$ cat config.mk
export PLATFORM = ihp-sg13g2
export DESIGN_NAME = page_walker_flat
export DESIGN_NICKNAME = d
export VERILOG_FILES = /design/src/rtl/page_walker_pkg.sv /design/src/rtl/page_walker_if.sv /design/src/rtl/page_walker_pte_addr.sv /design/src/rtl/page_walker.sv /design/src/flat_wrapper.sv
export SDC_FILE = /design/constraint.sdc
export NUM_CORES = 1
export LEC_CHECK = 0
export BUFFER_PORTS_ARGS = -buffer_cell sg13g2_buf_1
export CAP_MARGIN = 20
export CORE_MARGIN = 22
export CORE_UTILIZATION = 32
export CTS_BUF_LIST = sg13g2_buf_8
export CTS_CLUSTER_DIAMETER = 100
export DETAILED_ROUTE_END_ITERATION = 16
export SLEW_MARGIN = 20
export SYNTH_ARGS = -nofsm -noshare
export SYNTH_HDL_FRONTEND = slang
export SYNTH_SLANG_ARGS = --single-unit
export TNS_END_PERCENT = 1
$ cat constraint.sdc
create_clock -name clk -period 2.5 [get_ports clk]
set_input_delay 0.125 -clock clk [delete_from_list [all_inputs] [get_ports clk]]
set_output_delay 0.125 -clock clk [all_outputs]
set_load 0.05 [all_outputs]
$ cat src/rtl/page_walker_pkg.sv
// page_walker_pkg
//   Shared definitions for the page-table refill engine: walker state
//   encoding, PTE field positions and the default page-number width.
//   No ports.
package page_walker_pkg;

  localparam int PW_PAGE_NUM_WIDTH = 20;

  typedef enum logic [1:0] {
    PW_IDLE   = 2'd0,
    PW_FETCH  = 2'd1,
    PW_UPDATE = 2'd2,
    PW_FAULT  = 2'd3
  } pw_state_e;

  // PTE layout: ppage in the top PAGE_NUM_WIDTH bits, valid flag in bit 0
  localparam int PTE_VALID_BIT = 0;
  localparam int PTE_PPAGE_MSB = 31;

  function automatic int pte_ppage_lsb(input int page_num_width);
    return PTE_PPAGE_MSB + 1 - page_num_width;
  endfunction

endpackage

$ cat src/rtl/page_walker_if.sv
// page_walker_if
//   PTE read port between the walker and memory.
//   mem_req   : read request, held until mem_ack
//   mem_addr  : PTE physical address, stable while mem_req is high
//   mem_ack   : read acknowledge, mem_rdata valid in the same cycle
//   mem_rdata : PTE contents
//   master = walker side, slave = memory side.
interface page_walker_if;
  logic        mem_req;
  logic [31:0] mem_addr;
  logic        mem_ack;
  logic [31:0] mem_rdata;

  modport master (output mem_req, output mem_addr, input mem_ack, input mem_rdata);
  modport slave  (input mem_req, input mem_addr, output mem_ack, output mem_rdata);
endinterface

$ cat src/rtl/page_walker_pte_addr.sv
// pw_pte_addr
//   Combinational PTE address generator: base + vpage * 4, 32-bit,
//   wrapping modulo 2^32 (carry discarded).
//   i_base  : page table base (physical, word aligned)
//   i_vpage : virtual page number
//   o_addr  : PTE physical address
module pw_pte_addr
  import page_walker_pkg::*;
#(
  parameter int PAGE_NUM_WIDTH = PW_PAGE_NUM_WIDTH
) (
  input  logic [31:0]               i_base,
  input  logic [PAGE_NUM_WIDTH-1:0] i_vpage,
  output logic [31:0]               o_addr
);

  logic [31:0] w_scaled;

  // Each PTE is one word; bits shifted past bit 31 are dropped on purpose.
  assign w_scaled = {{(32-PAGE_NUM_WIDTH){1'b0}}, i_vpage} << 2;
  assign o_addr   = i_base + w_scaled;

endmodule

$ cat src/rtl/page_walker.sv
// page_walker
//   Refill engine for the single-entry translation unit. On a translation
//   error it latches the faulting address, stalls the pipeline, reads the
//   PTE over io_mem, then pulses a translation reload or a page fault.
//
//   Optional feature: define PW_TIMEOUT_EN to give up on a PTE read after
//   TIMEOUT_CYCLES cycles without an ack (bus_err pulse, back to IDLE).
//
//   Ports:
//     clk, rst_n          clock, async active-low reset
//     i_mmu_error         translation error from the translation unit
//     i_vaddr             faulting virtual address
//     i_stall             stall from the rest of the pipeline
//     i_ptbr, i_ptbr_we   page table base and its write enable
//     io_mem              PTE read port (master side)
//     o_mmu_update        one-cycle reload strobe (held while i_stall)
//     o_mmu_en            reload enable value
//     o_vpage, o_ppage    reload page numbers
//     o_stall             walk in progress
//     o_fault             one-cycle page fault pulse
//     o_bus_err           one-cycle PTE read timeout pulse
//     o_badvaddr          latched faulting address
//
//   state  | meaning
//   IDLE   | waiting for a translation error
//   FETCH  | PTE read outstanding, pipeline stalled
//   UPDATE | reload strobe to the translation unit, held while stalled
//   FAULT  | one-cycle page fault pulse
module page_walker
  import page_walker_pkg::*;
#(
  parameter int PAGE_NUM_WIDTH = PW_PAGE_NUM_WIDTH,
  parameter int TIMEOUT_CYCLES = 255
) (
  input  logic                      clk,
  input  logic                      rst_n,
  input  logic                      i_mmu_error,
  input  logic [31:0]               i_vaddr,
  input  logic                      i_stall,
  input  logic [31:0]               i_ptbr,
  input  logic                      i_ptbr_we,
  page_walker_if.master             io_mem,
  output logic                      o_mmu_update,
  output logic                      o_mmu_en,
  output logic [PAGE_NUM_WIDTH-1:0] o_vpage,
  output logic [PAGE_NUM_WIDTH-1:0] o_ppage,
  output logic                      o_stall,
  output logic                      o_fault,
  output logic                      o_bus_err,
  output logic [31:0]               o_badvaddr
);

  localparam int OFFSET_WIDTH = 32 - PAGE_NUM_WIDTH;
  localparam int PPAGE_LSB    = pte_ppage_lsb(PAGE_NUM_WIDTH);

  localparam logic [1:0] S_IDLE   = PW_IDLE;
  localparam logic [1:0] S_FETCH  = PW_FETCH;
  localparam logic [1:0] S_UPDATE = PW_UPDATE;
  localparam logic [1:0] S_FAULT  = PW_FAULT;

  logic [1:0]                r_state;
  logic [31:0]               r_ptbr;
  logic [31:0]               r_badvaddr;
  logic [PAGE_NUM_WIDTH-1:0] r_vpage;
  logic [PAGE_NUM_WIDTH-1:0] r_ppage;
  logic [31:0]               r_mem_addr;
  logic                      r_mem_req;
  logic                      r_stall;

  logic [PAGE_NUM_WIDTH-1:0] w_vpage;
  logic [PAGE_NUM_WIDTH-1:0] w_pte_ppage;
  logic                      w_pte_valid;
  logic [31:0]               w_pte_addr;
  logic                      w_unused_pte;
  logic                      w_tmo_expire;

  assign w_vpage      = i_vaddr[31:OFFSET_WIDTH];
  assign w_pte_ppage  = io_mem.mem_rdata[PTE_PPAGE_MSB:PPAGE_LSB];
  assign w_pte_valid  = io_mem.mem_rdata[PTE_VALID_BIT];
  assign w_unused_pte = ^io_mem.mem_rdata[PPAGE_LSB-1:PTE_VALID_BIT+1];

  // Uses the base register as it stands before this cycle's write, so an
  // error coinciding with i_ptbr_we walks with the old base.
  pw_pte_addr #(
    .PAGE_NUM_WIDTH (PAGE_NUM_WIDTH)
  ) u_pte_addr (
    .i_base  (r_ptbr),
    .i_vpage (w_vpage),
    .o_addr  (w_pte_addr)
  );

`ifdef PW_TIMEOUT_EN
  localparam int TMO_W = (TIMEOUT_CYCLES > 1) ? $clog2(TIMEOUT_CYCLES) : 1;
  localparam logic [TMO_W-1:0] TMO_LOAD = TMO_W'(TIMEOUT_CYCLES - 1);

  logic [TMO_W-1:0] r_tmo_cnt;
  logic             r_bus_err;

  // Terminal count reached in the last allowed FETCH cycle; an ack in that
  // same cycle still wins.
  assign w_tmo_expire = (r_state == S_FETCH) && !io_mem.mem_ack && (r_tmo_cnt == '0);

  always_ff @(posedge clk or negedge rst_n) begin
    if (!rst_n) begin
      r_tmo_cnt <= '0;
      r_bus_err <= 1'b0;
    end else begin
      r_bus_err <= w_tmo_expire;
      if (r_state == S_IDLE && i_mmu_error)
        r_tmo_cnt <= TMO_LOAD;
      else if (r_state == S_FETCH && r_tmo_cnt != '0)
        r_tmo_cnt <= r_tmo_cnt - 1'b1;
    end
  end

  assign o_bus_err = r_bus_err;
`else
  logic w_unused_tmo;

  assign w_tmo_expire = 1'b0;
  assign w_unused_tmo = (TIMEOUT_CYCLES == 0);
  assign o_bus_err    = 1'b0;
`endif

  always_ff @(posedge clk or negedge rst_n) begin
    if (!rst_n) begin
      r_state    <= S_IDLE;
      r_ptbr     <= '0;
      r_badvaddr <= '0;
      r_vpage    <= '0;
      r_ppage    <= '0;
      r_mem_addr <= '0;
      r_mem_req  <= 1'b0;
      r_stall    <= 1'b0;
    end else begin
      if (i_ptbr_we)
        r_ptbr <= i_ptbr;

      case (r_state)
        S_IDLE: begin
          if (i_mmu_error) begin
            r_badvaddr <= i_vaddr;
            r_vpage    <= w_vpage;
            r_mem_addr <= w_pte_addr;
            r_mem_req  <= 1'b1;
            r_stall    <= 1'b1;
            r_state    <= S_FETCH;
          end
        end
        S_FETCH: begin
          if (io_mem.mem_ack) begin
            r_ppage   <= w_pte_ppage;
            r_mem_req <= 1'b0;
            r_stall   <= 1'b0;
            r_state   <= w_pte_valid ? S_UPDATE : S_FAULT;
          end else if (w_tmo_expire) begin
            r_mem_req <= 1'b0;
            r_stall   <= 1'b0;
            r_state   <= S_IDLE;
          end
        end
        S_UPDATE: begin
          // The translation unit ignores the strobe while stalled, so hold it.
          if (!i_stall)
            r_state <= S_IDLE;
        end
        default: r_state <= S_IDLE;
      endcase
    end
  end

  assign io_mem.mem_req  = r_mem_req;
  assign io_mem.mem_addr = r_mem_addr;

  assign o_mmu_update = (r_state == S_UPDATE);
  assign o_mmu_en     = (r_state == S_UPDATE);
  assign o_fault      = (r_state == S_FAULT);
  assign o_vpage      = r_vpage;
  assign o_ppage      = r_ppage;
  assign o_stall      = r_stall;
  assign o_badvaddr   = r_badvaddr;

endmodule

$ cat src/flat_wrapper.sv
// flat-port wrapper written by rule: the top's interface ports become plain ports
module page_walker_flat import page_walker_pkg::*;
#(
  parameter int PAGE_NUM_WIDTH = PW_PAGE_NUM_WIDTH,
  parameter int TIMEOUT_CYCLES = 255
)
  (clk, rst_n, i_mmu_error, i_vaddr, i_stall, i_ptbr, i_ptbr_we, o_mmu_update, o_mmu_en, o_vpage, o_ppage, o_stall, o_fault, o_bus_err, o_badvaddr, io_mem_mem_req, io_mem_mem_addr, io_mem_mem_ack, io_mem_mem_rdata);
  page_walker_if io_mem_i ();
  input  logic clk;
  input  logic rst_n;
  input  logic i_mmu_error;
  input  logic [31:0] i_vaddr;
  input  logic i_stall;
  input  logic [31:0] i_ptbr;
  input  logic i_ptbr_we;
  output logic o_mmu_update;
  output logic o_mmu_en;
  output logic [PAGE_NUM_WIDTH-1:0] o_vpage;
  output logic [PAGE_NUM_WIDTH-1:0] o_ppage;
  output logic o_stall;
  output logic o_fault;
  output logic o_bus_err;
  output logic [31:0] o_badvaddr;
  output wire logic [$bits(io_mem_i.mem_req)-1:0] io_mem_mem_req;
  output wire logic [$bits(io_mem_i.mem_addr)-1:0] io_mem_mem_addr;
  input wire logic [$bits(io_mem_i.mem_ack)-1:0] io_mem_mem_ack;
  input wire logic [$bits(io_mem_i.mem_rdata)-1:0] io_mem_mem_rdata;
  assign io_mem_mem_req = io_mem_i.mem_req;
  assign io_mem_mem_addr = io_mem_i.mem_addr;
  assign io_mem_i.mem_ack = io_mem_mem_ack;
  assign io_mem_i.mem_rdata = io_mem_mem_rdata;
  page_walker #(.PAGE_NUM_WIDTH(PAGE_NUM_WIDTH), .TIMEOUT_CYCLES(TIMEOUT_CYCLES)) u_core (.clk(clk), .rst_n(rst_n), .i_mmu_error(i_mmu_error), .i_vaddr(i_vaddr), .i_stall(i_stall), .i_ptbr(i_ptbr), .i_ptbr_we(i_ptbr_we), .io_mem(io_mem_i), .o_mmu_update(o_mmu_update), .o_mmu_en(o_mmu_en), .o_vpage(o_vpage), .o_ppage(o_ppage), .o_stall(o_stall), .o_fault(o_fault), .o_bus_err(o_bus_err), .o_badvaddr(o_badvaddr));
endmodule
==> flow_summary.yaml, run 1 <==
run_status:
  outcome: "complete, but fails checks"
  violations: "max-fanout violations"
yosys:
  synth_area_leader_cell: "dfrbpq_1"
  yosys-top-cells-area: "dfrbpq_1 55%, mux2_1 13%, o21ai_1 4.2%"
  syn_inst: 557
  synth_nets: 659
  ys.flop_type: "dfrbpq_1"
  yosysSeqAreaShare_pct: 54.6
  synth_cell_types: 33
  synth_seq_cells: 119
  synth_top_area_share_pct: 54.6
  ys_warn_count: 1
  avgSynthCellArea_sq_um: 19.2
  synth.cell_area_sq_um: 10700
die:
  rows: 48
  die_y_um: 227
  die_area_sq_um: 51400
  fp.dieW_um: 227
  design.core.area_sq_um: 33100
  taps: 0
  io_pins: 212
  start_util_pct: 32.3
place:
  place_worst_setup_slack_ns: 0.622
  io_buffers: 199
  dp_hpwl_um: 19200
  gp_congestion: 0.571
cells_and_area:
  area_growth_pct: 32.0
  fillCellCount: 1980
  antennaDiodeCount: 0
  drive_gt1_share_pct: 6.77
  nNetsFinal: 952
sta:
  worst_pin_slew_ns: 0.382
  max_freq_ghz: 0.548
  slew_violations: 0
  period_minus_slack_ns: 1.83
  timing.hold.ws_ns: 0.0167
  finalSetupViolations: 0
  drv_fanout: 1
  final_hold_viol_count: 0
  finClkSkew_ns: 0.0142
  rsz0062_at_grt: "false"
  post-route-period-util_pct: 73.0
  fin_setup_tns_ns: 0
  setup_ws_ns: 0.674
  relSlewSlack_pct: 84.8
clock_tree:
  cts_root_buffer: "buf_8"
  cts_setup_buffers: 0
  insertion_delay_ns: 0.31
  cts_tree: "built"
  cts_sinks: 119
  cts_buffer_depth: 3
  numCtsBuffers: 49
  path_clk_slew_ns: 0.02
  h-tree-depth: 5
critical_path:
  cp-end-kind: "flop"
  path_class: "reg -> reg"
  cp-start-kind: "flop"
  cp_data_required_time_ns: 2.69
  critical_path.max_fanout: 6
  crit_arrival_ns: 2.01
pwr:
  leakagePower_nw: 1290
  max-vdd-ir-drop_mv: 11.9
  power_density_nw_per_um2: 636
routing:
  vias_per_cell: 5.61
  wirelength_um: 25300
  drcViolationCount: 0
  drt_iter0_markers: 136
  vias: 4812
  wl_per_cell_um: 29.6
  drtAntennaViolNets: 0
  drt_first_pass_iters: 4
grt:
  grt_use_total_pct: 6.43
  grt_pass1_vias: 5147
  grt_max_degree: 17
  overflow: 0
  grt_pass1_wl_um: 36900
  grt_antenna_before_repair: 0
min_path:
  hp-class: "in -> reg"
run:
  maxCapViolCount: 0
path summary, 6_finish.rpt:
kind                                      startpoint                         end  slack, ns  cells past startpoint
min in group asynchronous                      rst_n  u_core.io_mem.mem_addr[19]       0.21                      1
setup reg to reg                    u_core.r_ptbr[9]  u_core.io_mem.mem_addr[30]       0.67                      9
setup / recovery                    u_core.r_ptbr[9]  u_core.io_mem.mem_addr[30]       0.67                      9
max in group asynchronous                      rst_n        u_core.o_badvaddr[3]       1.63                      4
hold reg to reg            u_core.io_mem.mem_addr[3]   u_core.io_mem.mem_addr[3]       0.27                      2
hold / removal                             i_ptbr[3]            u_core.r_ptbr[3]       0.02                      2
state kept, by name (all words and copies together) (netlist names):
| signal | cells |
|---|---|
| u_core.io_mem.mem_addr | 32 |
| u_core.io_mem.mem_req | 1 |
| u_core.o_badvaddr | 13 |
| u_core.o_ppage | 20 |
| u_core.o_vpage | 19 |
| u_core.r_ptbr | 32 |
| u_core.r_state | 2 |
metal layers:
metal | vias to the layer above | routed length, um | global-route usage [%]
Metal5 | - | 0 | 0
Metal4 | 0 | 317 | 0.129
Metal3 | 44 | 12000 | 11.0
Metal2 | 2179 | 13000 | 15.0
Metal1 | 2589 | - | -
logic make-up after synthesis:
logic type / Yosys count / share of synthesized area (%)
AOI/OAI and AO/OA: 87 / 8.34
xor gates and xnor gates: 36 / 4.89
buffers and inverters: 75 / 5.22
DFF: 119 / 54.6
muxes: 78 / 13.3
other: 1 / 0.0680
and+or+nand+nor: 161 / 13.6
power breakdown:
group / switching [mW] / internal [mW]
Combinational: 2.16 / 0.864
Sequential: 0.275 / 3.57
Clock: 0.666 / 1.44
Total: 3.10 / 5.87
through the flow:
step | instances | area (sq um) | power [mW] | util (%)
after global routing | 857 | 14100 | 9.38 | 42.6
final | 857 | 14100 | 8.97 | 42.6
after floorplan | 557 | 10700 | 6.09 | -
after global placement | 745 | 12000 | 6.82 | 36.3
after CTS | 841 | 13800 | 9.03 | 41.8
after detailed placement | 745 | 12000 | 6.85 | 36.3
cells in the final DEF (no fill, tap or decap):
cell type / netlist / final
buf_8: 1 / 49
nand2_1: 53 / 53
o21ai_1: 49 / 49
and4_1: 2 / 2
or4_1: 10 / 10
nand3_1: 24 / 24
inv_1: 13 / 22
xnor2_1: 27 / 27
tielo: 1 / 1
or2_1: 7 / 7
a21oi_1: 14 / 14
nand4_1: 6 / 6
buf_1: 56 / 248
a221oi_1: 7 / 7
nor4_1: 1 / 1
and3_1: 3 / 3
dlygate4sd3_1: 0 / 54
buf_2: 3 / 2
a21oi_2: 3 / 3
nor3_1: 4 / 4
a22oi_1: 3 / 3
or3_1: 7 / 7
nor2_1: 20 / 20
nand2b_1: 3 / 3
and2_1: 15 / 15
xor2_1: 9 / 9
and3_2: 3 / 3
dfrbpq_1: 119 / 119
a21o_2: 1 / 1
mux2_1: 78 / 78
a21o_1: 10 / 10
nand3b_1: 1 / 1
nor2b_1: 2 / 2
cell usage after synthesis, types with 3 or more instances:
master	count
nor2_1	20
a21oi_2	3
a21o_1	10
and3_1	3
nand4_1	6
inv_1	13
buf_1	56
and3_2	3
a221oi_1	7
a22oi_1	3
nand2b_1	3
buf_2	3
dfrbpq_1	119
xor2_1	9
o21ai_1	49
mux2_1	78
nor3_1	4
or4_1	10
or2_1	7
xnor2_1	27
nand3_1	24
or3_1	7
nand2_1	53
a21oi_1	14
and2_1	15
critical path, cell delays in order, from the launching register on:
cell      delay [ns]
dfrbpq_1        0.22
xor2_1          0.22
nand4_1         0.13
or4_1           0.26
a21o_2          0.20
a21oi_2         0.11
o21ai_1         0.17
buf_1           0.15
or4_1           0.20
nand3_1         0.05
repair_timing:
item                      in CTS  in global routing
gates resized for setup        0                  0
hold buffers                  38                 16
hold endpoints to repair      38                 16
layout make-up:
class / count / area, sq um / area share, %
sequential: 119 / 5830 / 41.4
multi-input combinational: 362 / 4290 / 30.4
timing repair buffer: 304 / 2700 / 19.2
clock buffer: 49 / 1160 / 8.20
inverter: 13 / 70.8 / 0.502
clock inverter: 9 / 49.0 / 0.347
tie: 1 / 7.26 / 0.0515
No activity file was read; power rests on OpenSTA's default activity.
==> inputs of run 2 (changes only) <==
Settings changed: ABC_AREA set to 1.
Clock period 2.5 ns to 1.7 ns, I/O delays scaled along.
==> flow_summary.yaml, run 2 <==
routing:
  wirelength_um: 26700
  drt_first_pass_iters: 4
  drtAntennaViolNets: 0
  vias: 5184
  drt_iter0_markers: 235
  drt-metal2-wl_um: 13800
  wl_per_cell_um: 26.7
  metal4_length_um: 170
  routed-wl-metal3_um: 12700
  drcViolationCount: 0
  vias_per_cell: 5.18
yosys:
  synth_nets: 682
  yosysMostFrequentCell: "nand2_1"
  synth_seq_cells: 119
  avgSynthCellArea_sq_um: 17.4
  synth_top_area_share_pct: 57.6
  ys_top_cells_by_count: "124 x nand2_1, 119 x dfrbpq_1, 51 x inv_1"
  yosys-top-cells-area: "dfrbpq_1 58%, nand2_1 8.9%, mux2_1 8.8%"
  synth_area_leader_cell: "dfrbpq_1"
  syn_inst: 580
  ys_warn_count: 1
  synth_cell_types: 24
  yosysSeqAreaShare_pct: 57.6
  synth.cell_area_sq_um: 10100
  ys.flop_type: "dfrbpq_1"
sta:
  slew_violations: 0
  drv_fanout: 1
  setup_ws_ns: -0.570
  rsz0062_at_grt: "true"
  period_minus_slack_ns: 2.27
  max_freq_ghz: 0.441
  post-route-period-util_pct: 134
  relSlewSlack_pct: 87.4
  final_hold_viol_count: 0
  worst_pin_slew_ns: 0.316
  finalSetupViolations: 17
  timing.hold.ws_ns: 0.0146
  finClkSkew_ns: 0.00707
place:
  io_buffers: 199
  place_inst: 839
  dp_hpwl_um: 19500
  gp_congestion: 0.579
die:
  taps: 0
  rows: 46
  start_util_pct: 32.8
  io_pins: 212
  die_area_sq_um: 49200
  design.core.area_sq_um: 30900
  die_y_um: 222
  fp.dieW_um: 222
pwr:
  max-vdd-ir-drop_mv: 9.78
  leakagePower_nw: 1130
  power_density_nw_per_um2: 901
  finalPower_mw: 13.2
min_path:
  hp-class: "in -> reg"
cells_and_area:
  layout.area.seq_sq_um: 5830
  fillCellCount: 1767
  multi_input_area_sq_um: 3640
  nNetsFinal: 1096
  most-common-layout-cells: "328 x buf_1, 123 x nand2_1, 118 x dfrbpq_1, 73 x dlygate4sd3_1, 60 x inv_1"
  drive_gt1_share_pct: 7.29
  antennaDiodeCount: 0
  final_common_cell: "buf_1"
  fin_cells: 1001
  area_growth_pct: 44.3
clock_tree:
  cts_root_buffer: "buf_8"
  h-tree-depth: 5
  insertion_delay_ns: 0.30
  cts_tree: "built"
  path_clk_slew_ns: 0.02
  cts_sinks: 119
  numCtsBuffers: 49
  cts_buffer_depth: 3
critical_path:
  cp-end-kind: "flop"
  cp-start-kind: "flop"
  path_class: "reg -> reg"
  critical_path.max_fanout: 4
  reg2reg_setup_slack_ns: -0.57
  crit_arrival_ns: 2.45
  cp_data_required_time_ns: 1.88
grt:
  overflow: 0
  grt_max_degree: 17
  grt_antenna_before_repair: 0
  grt_pass1_wl_um: 39800
  grt_use_total_pct: 7.31
  grt_pass1_vias: 5554
run:
  maxCapViolCount: 0
run_status:
  violations: "max-fanout violations, negative setup slack"
  outcome: "complete, but fails checks"
-- run 2: cells by family after synthesis --
group                     after synthesis  share of synthesized area [%]
and+or+nand+nor                       216                           16.9
AOI/OAI and AO/OA                      76                           6.89
other                                   1                         0.0717
DFF                                   119                           57.6
buffers and inverters                  96                           6.37
muxes                                  50                           8.99
xor gates and xnor gates               22                           3.16
-- run 2: power by group --
group          switching, mW  internal [mW]  total [mW]
sequential             0.401           5.21        5.61
clock                   1.02           2.12        3.14
combinational           3.17           1.23        4.40
-- run 2: repair_timing --
action / in CTS / in global routing
pin swaps: 3 / 8
setup endpoints to repair: 14 / 19
hold buffers: 73 / 0
setup buffers: 23 / 10
gates resized for setup: 2 / 0
endpoints found under the hold margin: 72 / 0
cloned: 0 / 0
-- run 2: final timing paths --
check / start / endpoint / depth (start not counted)
worst max register to register: u_core.r_ptbr[3] / u_core.io_mem.mem_addr[30] / 25
worst min register to register: u_core.io_mem.mem_addr[7] / u_core.io_mem.mem_addr[7] / 2
min in group asynchronous: rst_n / u_core.io_mem.mem_addr[31] / 2
worst min-delay path: i_vaddr[25] / u_core.o_vpage[13] / 3
max in group asynchronous: rst_n / u_core.r_ptbr[2] / 3
worst max-delay path: u_core.r_ptbr[3] / u_core.io_mem.mem_addr[30] / 25
-- run 2: cell type report --
class	instances	area share [%]
sequential	119	40.0
multi-input combinational	364	24.9
timing repair buffer	407	24.9
clock buffer	49	7.92
inverter	52	1.95
clock inverter	9	0.336
tie	1	0.0497
-- run 2: per-stage QoR --
stage	util (%)	setup TNS (ns)	area [sq um]	setup slack, ns
2_1_floorplan	-	-2.43	10100	-0.282
3_3_place_gp	38.7	-4.55	12000	-0.452
3_5_place_dp	38.7	-5.54	12000	-0.546
4_1_cts	47.1	-5.76	14500	-0.486
5_1_grt	47.3	-11.58	14600	-0.826
6_report	47.3	-7.03	14600	-0.570
-- run 2: metal layers --
layer / up-vias / part of all wire, % / GRT usage [%]
Metal1: 2785 / - / -
Metal2: 2356 / 52 / 17.6
Metal3: 43 / 48 / 12.3
Metal4: 0 / 0.64 / 0
Metal5: - / 0 / 0
-- run 2: worst max-delay path, cell delays in order (launching register included) --
cell and delay (ns):
dfrbpq_2 0.19, xor2_1 0.13, nand2_2 0.08, nand2_2 0.04
nand3_1 0.11, nand2_2 0.06, nand3_1 0.12, nand2_2 0.08
nand3_1 0.11, nand2_2 0.06, nand3_1 0.09, nand2_2 0.05
nand2_2 0.04, nand2_2 0.04, nand2_2 0.05, nand2_2 0.04
nand3_1 0.11, nand2_2 0.07, nand3_1 0.09, nand3_1 0.11
buf_2 0.12, nand2_2 0.06, nor2_2 0.09, nand3_1 0.09
nand3_1 0.05, nand2_1 0.05
